==> config.mk <==
export PLATFORM = asap7
export DESIGN_NAME = key_action_mapper
export DESIGN_NICKNAME = d
export VERILOG_FILES = /design/src/rtl/key_map_pkg.sv /design/src/rtl/key_typematic.sv /design/src/rtl/key_action_mapper.sv
export SDC_FILE = /design/constraint.sdc
export NUM_CORES = 1
export LEC_CHECK = 0
export ABC_AREA = 1
export BUFFER_PORTS_ARGS = -buffer_cell BUFx2_ASAP7_75t_R
export CAP_MARGIN = 25
export CORE_AREA = 1 1 17.3 17.5
export CORNER = BC
export CTS_BUF_LIST = BUFx2_ASAP7_75t_R BUFx4_ASAP7_75t_R BUFx8_ASAP7_75t_R
export DETAILED_ROUTE_END_ITERATION = 10
export DIE_AREA = 0 0 18.3 18.5
export SLEW_MARGIN = 20
export SYNTH_ARGS = -nofsm -noshare
export SYNTH_HDL_FRONTEND = slang
export SYNTH_SLANG_ARGS = --single-unit
==> constraint.sdc <==
# times in ps, capacitances in fF
create_clock -name clk -period 610 [get_ports clk]
set_input_delay 61 -clock clk [delete_from_list [all_inputs] [get_ports clk]]
set_output_delay 61 -clock clk [all_outputs]
set_load 1 [all_outputs]
==> src/rtl/key_map_pkg.sv <==
// Shared types and constants for the key action mapper: channel FSM state
// encoding, PS/2 set-2 scan codes and the default WASD/space channel map.
package key_map_pkg;

  typedef logic [1:0] key_state_t;

  localparam key_state_t ST_IDLE   = 2'd0;
  localparam key_state_t ST_DELAY  = 2'd1;
  localparam key_state_t ST_REPEAT = 2'd2;

  localparam logic [8:0] KC_W     = 9'h01D;
  localparam logic [8:0] KC_A     = 9'h01C;
  localparam logic [8:0] KC_S     = 9'h01B;
  localparam logic [8:0] KC_D     = 9'h023;
  localparam logic [8:0] KC_SPACE = 9'h029;

  // Channel 0 sits in the least significant nine bits.
  localparam logic [44:0] KEY_CODES_DEFAULT = {KC_SPACE, KC_D, KC_S, KC_A, KC_W};

  function automatic int max_int(input int a, input int b);
    return (a > b) ? a : b;
  endfunction

endpackage

==> src/rtl/key_typematic.sv <==
// One key channel: held-level sample register plus press pulse generator.
// Auto-repeat (DELAY/REPEAT states and counter) exists only with KEY_REPEAT_EN.
module key_typematic
  import key_map_pkg::*;
#(
  parameter int REPEAT_DELAY  = 50,
  parameter int REPEAT_PERIOD = 10
) (
  input  logic clk,
  input  logic rst_p,
  input  logic sample,
  output logic held,
  output logic press
);

  if (REPEAT_DELAY < 1 || REPEAT_PERIOD < 1) begin : g_bad_param
    $error("key_typematic: REPEAT_DELAY and REPEAT_PERIOD must be >= 1");
  end

  logic held_r;
  logic press_r;

  assign held  = held_r;
  assign press = press_r;

`ifdef KEY_REPEAT_EN
  localparam int CNT_W = $clog2(max_int(REPEAT_DELAY, REPEAT_PERIOD) + 1);
  // Counters count down to zero, so the terminal edge is load value + 1 cycles later.
  localparam logic [CNT_W-1:0] DELAY_LOAD  = CNT_W'(REPEAT_DELAY - 1);
  localparam logic [CNT_W-1:0] PERIOD_LOAD = CNT_W'(REPEAT_PERIOD - 1);

  key_state_t       state_r;
  key_state_t       state_nxt_s;
  logic [CNT_W-1:0] cnt_r;
  logic [CNT_W-1:0] cnt_nxt_s;
  logic             press_nxt_s;

  // Typematic next state: a low sample always returns to IDLE with a clear counter.
  always_comb begin
    state_nxt_s = state_r;
    cnt_nxt_s   = cnt_r;
    press_nxt_s = 1'b0;
    if (!sample) begin
      state_nxt_s = ST_IDLE;
      cnt_nxt_s   = '0;
    end else begin
      case (state_r)
        ST_IDLE: begin
          press_nxt_s = 1'b1;
          cnt_nxt_s   = DELAY_LOAD;
          state_nxt_s = ST_DELAY;
        end
        ST_DELAY: begin
          if (cnt_r == '0) begin
            press_nxt_s = 1'b1;
            cnt_nxt_s   = PERIOD_LOAD;
            state_nxt_s = ST_REPEAT;
          end else begin
            cnt_nxt_s = cnt_r - CNT_W'(1);
          end
        end
        ST_REPEAT: begin
          if (cnt_r == '0) begin
            press_nxt_s = 1'b1;
            cnt_nxt_s   = PERIOD_LOAD;
          end else begin
            cnt_nxt_s = cnt_r - CNT_W'(1);
          end
        end
        default: begin
          state_nxt_s = ST_IDLE;
          cnt_nxt_s   = '0;
        end
      endcase
    end
  end

  // Channel state, counter and registered outputs.
  always_ff @(posedge clk or negedge rst_p) begin
    if (!rst_p) begin
      held_r  <= 1'b0;
      press_r <= 1'b0;
      state_r <= ST_IDLE;
      cnt_r   <= '0;
    end else begin
      held_r  <= sample;
      press_r <= press_nxt_s;
      state_r <= state_nxt_s;
      cnt_r   <= cnt_nxt_s;
    end
  end
`else
  // Held level and rising-edge press pulse only.
  always_ff @(posedge clk or negedge rst_p) begin
    if (!rst_p) begin
      held_r  <= 1'b0;
      press_r <= 1'b0;
    end else begin
      held_r  <= sample;
      press_r <= sample & ~held_r;
    end
  end
`endif

endmodule

==> src/rtl/key_action_mapper.sv <==
// Maps NUM_KEYS scan codes to held/press channels and tracks the most
// recently pressed mapped key. Auto-repeat is built when KEY_REPEAT_EN is defined.
module key_action_mapper
  import key_map_pkg::*;
#(
  parameter int                    NUM_KEYS      = 5,
  parameter logic [NUM_KEYS*9-1:0] KEY_CODES     = KEY_CODES_DEFAULT,
  parameter int                    REPEAT_DELAY  = 50,
  parameter int                    REPEAT_PERIOD = 10
) (
  input  logic                                               clk,
  input  logic                                               rst_p,
  input  logic [511:0]                                       key_down,
  input  logic [8:0]                                         last_change,
  input  logic                                               key_valid,
  output logic [NUM_KEYS-1:0]                                key_held,
  output logic [NUM_KEYS-1:0]                                key_press,
  output logic [((NUM_KEYS > 1) ? $clog2(NUM_KEYS) : 1)-1:0] last_idx,
  output logic                                               last_vld
);

  localparam int LIDX_W = (NUM_KEYS > 1) ? $clog2(NUM_KEYS) : 1;

  logic [NUM_KEYS-1:0] sample_s;
  logic [NUM_KEYS-1:0] held_s;
  logic [NUM_KEYS-1:0] press_s;

  for (genvar i = 0; i < NUM_KEYS; i++) begin : g_chan
    assign sample_s[i] = key_down[KEY_CODES[9*i +: 9]];

    key_typematic #(
      .REPEAT_DELAY  (REPEAT_DELAY),
      .REPEAT_PERIOD (REPEAT_PERIOD)
    ) u_typematic (
      .clk    (clk),
      .rst_p  (rst_p),
      .sample (sample_s[i]),
      .held   (held_s[i]),
      .press  (press_s[i])
    );
  end

  assign key_held  = held_s;
  assign key_press = press_s;

  logic              hit_s;
  logic [LIDX_W-1:0] hit_idx_s;
  logic              last_fall_s;
  logic              press_ev_s;
  logic [LIDX_W-1:0] last_idx_r;
  logic              last_vld_r;

  // Lowest matching channel for last_change, and release of the tracked key
  // this cycle (its held level is about to fall).
  always_comb begin
    hit_s       = 1'b0;
    hit_idx_s   = '0;
    last_fall_s = 1'b0;
    for (int i = NUM_KEYS - 1; i >= 0; i--) begin
      hit_idx_s   = (last_change == KEY_CODES[9*i +: 9]) ? LIDX_W'(i) : hit_idx_s;
      hit_s       = hit_s | (last_change == KEY_CODES[9*i +: 9]);
      last_fall_s = last_fall_s |
                    ((last_idx_r == LIDX_W'(i)) & held_s[i] & ~sample_s[i]);
    end
  end

  assign press_ev_s = key_valid & key_down[last_change] & hit_s;

  // Last-pressed tracking; a new press outranks a simultaneous release.
  always_ff @(posedge clk or negedge rst_p) begin
    if (!rst_p) begin
      last_idx_r <= '0;
      last_vld_r <= 1'b0;
    end else if (press_ev_s) begin
      last_idx_r <= hit_idx_s;
      last_vld_r <= 1'b1;
    end else if (last_fall_s) begin
      last_vld_r <= 1'b0;
    end
  end

  assign last_idx = last_idx_r;
  assign last_vld = last_vld_r;

endmodule

==> results of run 1 <==
-- Yosys cell counts, drive strengths merged (2+ instances only) --
library cell | n | area (µm²)
AND3 | 2 | 0.1750
NAND2 | 63 | 5.511
NOR2 | 198 | 17.44
OR5 | 2 | 0.2333
OA21 | 14 | 1.429
NAND3 | 6 | 0.9623
OR3 | 2 | 0.1750
AO21 | 2 | 0.1750
DFFASRHQN | 14 | 5.307
BUF | 59 | 6.984
INV | 60 | 2.683
AOI21 | 32 | 3.732
OAI21 | 196 | 22.86
OR2 | 9 | 0.7873
AND2 | 9 | 0.7873
-- state kept, by name, indices dropped and copies added (netlist names) --
register and cells:
g_chan.u_typematic.held 5, g_chan.u_typematic.press 5, last_idx 3, last_vld 1
-- metal layers --
layer	up-vias	wire length, µm	track usage	part of all wire
M1	2653	-	-	-
M6	0	0	0	0
M2	3268	890	0.1795	0.38
M5	0	194	0.03788	0.082
M7	-	0	0	0
M4	144	384	0.06228	0.16
M3	456	897	0.1343	0.38
-- final timing paths --
kind	start	to	slack (ps)
setup / recovery	last_change[0]	last_idx[2]	229
hold / removal	key_down[41]	g_chan[4].u_typematic.held	26
setup reg to reg	last_idx[1]	last_vld	463
hold reg to reg	last_vld	last_vld	40
max in group asynchronous	rst_p	g_chan[3].u_typematic.press	573
min in group asynchronous	rst_p	g_chan[2].u_typematic.press	27
-- power by group through the flow --
| stage | Clock [mW] | Combinational [mW] | Sequential (mW) |
|---|---|---|---|
| 6_report | 0.0311 | 0.169 | 0.0259 |
| 5_1_grt | 0.0329 | 0.178 | 0.0260 |
| 4_1_cts | 0.0318 | 0.169 | 0.0259 |
| 3_5_place_dp | 0 | 0.169 | 0.0265 |
| 3_3_place_gp | 0 | 0.168 | 0.0265 |
| 2_1_floorplan | 0 | 0.119 | 0.0262 |
-- per-stage QoR --
step           setup WS [ps]  instances    util
5_1_grt                217.0       1042  0.3395
3_3_place_gp           170.3       1036  0.3352
6_report               229.0       1042  0.3395
4_1_cts                213.5       1040  0.3370
3_5_place_dp           175.3       1036  0.3352
2_1_floorplan          355.7        687       -
-- cells by family (layout without fill, tap and decap cells) --
kind of cell | count (synthesis) | in the layout | share of synthesized area
buffers and inverters | 119 | 354 | 0.1382
AO/OA/AOI/OAI | 246 | 246 | 0.4070
AND/OR/NAND/NOR | 294 | 294 | 0.3782
flip-flops | 14 | 14 | 0.07590
other | 1 | 14 | 0.0006255
-- final cells by class --
class	instances	area, µm²
clock buffer	4	0.4811
fill	1428	173.9
inverter	60	2.697
multi-input combinational	540	54.91
sequential	14	5.307
tap	120	3.499
tie	14	0.6124
timing repair buffer	290	21.88
==> reports/qor.txt, run 1 <==
Die area: 338.6 µm²
Lkg Pwr: 47.53 nW
CP top delay family: buffers and inverters
DRT antenna net count: 0
Max Cap Viol: 0
Crit path buf inv count: 4
Clock insertion delay at the later pin of the skew report: 37 ps
Clock buffer depth: 2
Peak supply drop: 0.8992 mV
Total I/O pin count: 538
Resize count post-CTS: 0
Most frequent cells in the layout: BUFx2, NOR2x1, OAI21x1, NAND2x1, INVx1
Logic gate share of total power: 0.748
Internal: 0.1175 mW
Post-Syn Area per Cell: 0.1037 µm²
Ant diodes: 0
GP Congestion: 0.5612
Vias in the first global route: 6,383
Starting density of the core: 0.2656
CP Class: primary input to flop
First-pass GRT wire length: 3.495 mm
Ys Warns: 1
Port-buffer cells: 281
Max-slew headroom: 0.2475
Chip Width: 18.30 µm
Crit-path most repeated cell: OAI21x1
Vias: 6,521
Sequential group share of total power: 0.115
CP required: 634 ps
Num Clock Sinks: 14
Yosys cell types: 29
Clk pwr share: 0.138
Die height: 18.50 µm
Synth-to-layout area growth: 27.84%
Cts hold-fix bufs: 0
Hold crit path type: primary input to flop
DRT iter0 DRCs: 84
Most common cell after layout, fill and taps aside: BUFx2
Pwr Density: 2529 nW/µm²
Outcome: completed
Synth Flop Type: DFFASRHQNx1
Data arrival, critical path: 405 ps
Vias/cell: 6.258
Clock period minus worst slack: 381.0 ps
Overflow after GRT: 0
Clock transition at path regs: 14 ps
Number of H-tree levels: 1
Slew @ Worst Pin: 240.8 ps
CTS tree: done
Worst-path maximum fanout: 52
Switch share: 0.4800
Synthesis-stage register bit count: 14
Psw: 0.1085 mW
Seq/Total Area, Yosys: 0.07590
WL per Instance: 2.273 µm
Final Hold Viols: 0
Synth Cell Area: 69.93 µm²
Global router's overall resource usage: 0.08292
RSZ-0062 raised after global routing: no
Core area: 263.3 µm²
Worst Setup Start Kind: primary input
Largest net degree at the start of global routing: 91
Root buffer cell: BUFx4
Post-DP Area: 88.27 µm²
Slowest CP cell: BUFx4
Worst hold slack: 26.25 ps
CTS Buf Count: 3
# rows: 60
Postcts setup bufs: 0
Tot Pwr: 0.2260 mW
Final setup viols: 0
Worst path depth: 15
Final instance area: 89.39 µm²
R2R depth: 6
Tcrit/Tclk final: 0.6246
Max Clock Freq: 2625 MHz
# nets final: 1,447
TNS Setup: 0 ps
Crit. End Element: flop
CP cell instances: BUFx4, INVx4, BUFx16f, BUFx16f, NOR2x1, NOR2x1, OAI21x1, NAND2x1, OAI21x1, NAND3x1, OAI21x1, NOR2x1, OAI21x1, NAND2x1, NAND2x1
Worst path max stage delay: 49 ps
WHS Path Cells: 1
Post-Synthesis Cells: 674
First-pass detailed-route iteration total: 4
Asr flop ratio synth: 1.000
Layout cell share with drive strength beyond 1: 0.3590
Residual DRC count: 0
DP HPWL: 1.974 mm
Slew Limit Fails: 0
Routed WL: 2.368 mm
Clock Skews: 0.7559 ps
(Power assumes the default switching activity.)
==> run 2: changes to the inputs <==
clock period = 340 ps   (was 610 ps; I/O delays follow)
==> run 2 against run 1 <==
Against the previous run: power rose by 80%; clock skew increased by 1.2 ps; clock power rose by 77%; clock-buffer cell count stayed put; utilization increased by 0.42 points; setup slack worse by 160 ps; critical endpoint unchanged; routed wire length grew 0.25%; non-clock buffer count up 14; sequential power up 80%; first-iteration DRC count is 32% lower; largest cell class unchanged.
==> reports/qor.txt, run 2 (synthesized netlist as in run 1, its figures left out) <==
Clock transition at path regs: 13 ps
WL per Instance: 2.248 µm
# nets final: 1,461
Root buffer cell: BUFx4
Final Hold Viols: 0
Post-DP Area: 89.64 µm²
First-pass detailed-route iteration total: 3
# rows: 60
CP cell instances: BUFx4, BUFx6f, OR2x2, NAND3x1, NAND2x1, NAND2x1, NAND2x1, OAI21x1, NAND2x1, OAI21x1, NOR2x1, OAI21x1, NAND2x1, NAND2x1
DRT iter0 DRCs: 57
Residual DRC count: 0
Most common cell after layout, fill and taps aside: BUFx2
DRT antenna net count: 0
Vias/cell: 6.175
Slew Limit Fails: 0
First-pass GRT wire length: 3.532 mm
Final setup viols: 0
Worst hold slack: 0.6969 ps
GP Congestion: 0.5825
CTS tree: done
Resize count post-CTS: 0
Max Clock Freq: 3743 MHz
Peak supply drop: 1.576 mV
DP HPWL: 2.010 mm
Max-slew headroom: 0.4676
Starting density of the core: 0.2656
Num Clock Sinks: 14
M2 Routed Length: 957 µm
Max Cap Viol: 0
Layout cell share with drive strength beyond 1: 0.3686
Slowest CP cell: OR2x2
FILL cells: 1,397
Vias: 6,521
RSZ-0062 raised after global routing: no
Clock Skews: 1.967 ps
Chip Width: 18.30 µm
Outcome: completed
Inst Count DP: 1,047
Non-Filler Instances: 1,056
CP required: 364 ps
Most frequent cells in the layout: BUFx2, NOR2x1, OAI21x1, NAND2x1, INVx1
Port-buffer cells: 281
Worst path max stage delay: 33 ps
WL M3: 899 µm
Postcts setup bufs: 0
Core area: 263.3 µm²
Routed WL: 2.374 mm
Largest net degree at the start of global routing: 67
Worst-path maximum fanout: 56
Die height: 18.50 µm
Number of H-tree levels: 1
Slew @ Worst Pin: 170.4 ps
CTS Buf Count: 3
Clock insertion delay at the later pin of the skew report: 38 ps
Crit. End Element: flop
Data arrival, critical path: 291 ps
Crit-path most repeated cell: NAND2x1
Total I/O pin count: 538
TNS Setup: 0 ps
Tcrit/Tclk final: 0.7859
Pwr Density: 4488 nW/µm²
Clock buffer depth: 2
Clock period minus worst slack: 267.2 ps
Die area: 338.6 µm²
Util after Layout: 0.3436
Final instance area: 90.48 µm²
Worst Setup Start Kind: primary input
Ant diodes: 0
Cts hold-fix bufs: 4
Lkg Pwr: 48.27 nW
Hold crit path type: primary input to asynchronous set/reset pin
Place WS: 46.26 ps
Vias in the first global route: 6,329
Worst setup margin: 72.81 ps
M4 wire len: 335 µm
Synth-to-layout area growth: 29.40%
Tot Pwr: 0.4061 mW
Overflow after GRT: 0
Global router's overall resource usage: 0.08344
CP Class: primary input to flop
==> run 2: cell count changes in the layout (fill, tap and decap cells not counted), sizes merged <==
cell and delta:
BUF +14
==> run 2: worst max-delay path: cells and delay by family <==
kind | cells | cell delay [ps]
compound gates | 3 | 44
buf+inv | 2 | 52
simple gates | 9 | 119
==> run 2: power by group <==
group | total (mW) | switching (mW) | leakage (nW) | internal (mW)
Clock | 0.0550 | 0.0208 | 0.381 | 0.0342
Combinational | 0.305 | 0.173 | 46.3 | 0.132
Sequential | 0.0465 | 0.00163 | 1.54 | 0.0449
Total | 0.406 | 0.195 | 48.3 | 0.211
==> run 2: final cells by class <==
class                      count  area, µm²  area share
multi-input combinational    540      54.91      0.6068
timing repair buffer         304      22.98      0.2539
sequential                    14      5.307     0.05865
tap                          120      3.499     0.03867
inverter                      60      2.697     0.02981
tie                           14     0.6124    0.006768
clock buffer                   4     0.4811    0.005317
==> run 2: final timing paths <==
| check | start | endpoint | slack (ps) | depth (start not counted) |
|---|---|---|---|---|
| min in group clk | key_down[41] | g_chan[4].u_typematic.held | 12 | 2 |
| hold / removal | rst_p | g_chan[1].u_typematic.press | 0.7 | 1 |
| hold reg to reg | last_vld | last_vld | 39 | 1 |
| setup reg to reg | last_idx[1] | last_vld | 190 | 6 |
| max in group asynchronous | rst_p | g_chan[3].u_typematic.held | 327 | 1 |
| setup / recovery | last_change[0] | last_idx[2] | 73 | 14 |
==> run 2: per-layer routing <==
layer | up-vias | share of wire | global-route usage
M1 | 2681 | - | -
M2 | 3251 | 0.40 | 0.1937
M3 | 450 | 0.38 | 0.1342
M4 | 139 | 0.14 | 0.05293
M5 | 0 | 0.076 | 0.03454
M6 | 0 | 0 | 0
M7 | - | 0 | 0
==> run 3: changes to the inputs <==
CORE_AREA = 1 1 17.4 17.6   (was 1 1 17.3 17.5)
DIE_AREA = 0 0 18.4 18.6   (was 0 0 18.3 18.5)
clock period = 270 ps   (was 340 ps; I/O delays follow)
==> run 3 against run 2 <==
Against the previous run: clock-buffer cell count is the same; register-to-register slack lost 69 ps; hold slack gained 4.5 ps; setup slack lost 57 ps; die area grew 1.1%; global-route usage shrank 0.16 points; final cell count grew 1.9%; routed wire length shrank 0.29%; combinational power grew 29%; critical path depth is the same; largest power group unchanged.
==> reports/qor.txt, run 3 (synthesized netlist as in run 1, its figures left out) <==
CP required: 294 ps
Tcrit/Tclk final: 0.9429
Clock period minus worst slack: 254.6 ps
Postcts setup bufs: 0
Most frequent cells in the layout: BUFx2, NOR2x1, OAI21x1, NAND2x1, INVx1
Post-DP Area: 91.94 µm²
Layout cell share with drive strength beyond 1: 0.3805
Lkg Pwr: 50.39 nW
Worst Setup Start Kind: primary input
Number of H-tree levels: 1
# rows: 61
Crit. End Element: flop
DRT antenna net count: 0
CTS Buf Count: 3
Place WS: 13.46 ps
Clock Skews: 0.4337 ps
Vias in the first global route: 6,545
DP HPWL: 2.055 mm
Residual DRC count: 0
Port-buffer cells: 281
WHS Endpoint: g_chan[3].u_typematic.held
Slew Limit Fails: 0
Die height: 18.60 µm
Clock transition at path regs: 13 ps
Ant diodes: 0
Global router's overall resource usage: 0.08187
Final Hold Viols: 0
Synth-to-layout area growth: 32.80%
Die area: 342.2 µm²
Starting density of the core: 0.2595
Clock insertion delay at the later pin of the skew report: 36 ps
WHS Path Cells: 2
Clock buffer depth: 2
Largest net degree at the start of global routing: 67
GP Congestion: 0.5688
Vias/cell: 6.250
Final setup viols: 0
Total I/O pin count: 538
M4 wire len: 379 µm
Reg2reg end: last_vld
R2R depth: 6
Hold_sp: key_down[35]
M2 Routed Length: 914 µm
Vias: 6,725
WL M3: 918 µm
Max-slew headroom: 0.4432
Outcome: completed
Chip Width: 18.40 µm
Peak supply drop: 2.103 mV
Root buffer cell: BUFx4
Worst-path maximum fanout: 66
R2R setup slack: 121 ps
Hold crit path type: primary input to flop
Max Cap Viol: 0
TNS Setup: 0 ps
Routed WL: 2.367 mm
First-pass GRT wire length: 3.519 mm
WL per Instance: 2.200 µm
Most common cell after layout, fill and taps aside: BUFx2
# nets final: 1,479
Num Clock Sinks: 14
Core area: 269.5 µm²
Data arrival, critical path: 278 ps
RSZ-0062 raised after global routing: no
Worst R2R Start: last_idx[1]
Max Clock Freq: 3928 MHz
DRT iter0 DRCs: 134
First-pass detailed-route iteration total: 3
Pwr Density: 5587 nW/µm²
Overflow after GRT: 0
CP Class: primary input to flop
Final instance area: 92.86 µm²
Worst setup margin: 15.42 ps
FILL cells: 1,440
CTS tree: done
Slew @ Worst Pin: 178.2 ps
[run 3: cell types whose count changed in the layout (fill, tap and decap cells not counted), sizes merged]
cell  delta
BUF     +18
[run 3: worst max-delay path, cell delays in order]
cell,delay [ps]
BUFx2,16
BUFx24,27
OAI21x1,23
AOI21x1,16
OAI21x1,11
NAND2x1,13
OAI21x1,9
NAND2x1,12
OAI21x1,11
INVx1,9
NOR2x1,10
AOI21x1,16
NAND2x1,10
NAND2x1,8
[run 3: stage by stage]
stage	hold slack, ps	utilization	std cells	power [mW]
3_5_place_dp	32.23	0.3412	1066	0.4488
4_1_cts	4.054	0.3446	1076	0.5191
5_1_grt	3.656	0.3446	1076	0.5426
3_3_place_gp	32.02	0.3412	1066	0.4465
2_1_floorplan	10.10	-	687	0.3272
6_report	5.164	0.3446	1076	0.5188
[run 3: cell type report]
type / instances / area (µm²) / area share
sequential: 14 / 5.307 / 0.05715
tap: 122 / 3.558 / 0.03831
timing repair buffer: 322 / 25.30 / 0.2724
clock buffer: 4 / 0.4811 / 0.005181
multi-input combinational: 540 / 54.91 / 0.5913
tie: 14 / 0.6124 / 0.006594
inverter: 60 / 2.697 / 0.02905
[run 3: worst max path at each step]
stage                        start          end  slack [ps]
finish              last_change[1]  last_idx[0]          15
global route        last_change[1]  last_idx[0]           7
CTS                 last_change[0]     last_vld          52
detailed placement  last_change[0]  last_idx[0]          13
global placement    last_change[0]  last_idx[0]          15
floorplan           last_change[2]  last_idx[0]          50
[run 3: layer usage]
metal / vias up / GRT usage
M7: - / 0
M6: 4 / 0
M5: 8 / 0.02769
M4: 129 / 0.05746
M3: 457 / 0.1350
M2: 3410 / 0.1869
M1: 2717 / -
[run 3: where the power goes]
part | total, mW | switching, mW | internal (mW) | leakage, nW
combinational | 0.392 | 0.220 | 0.172 | 48.5
clock | 0.0685 | 0.0254 | 0.0431 | 0.381
sequential | 0.0582 | 0.00162 | 0.0566 | 1.54
total | 0.519 | 0.247 | 0.272 | 50.4
[run 3: what timing repair did]
action / 4_1_cts / 5_1_grt
hold endpoints to repair: 19 / 0
hold buffers: 6 / 0
gates resized for setup: 0 / 0
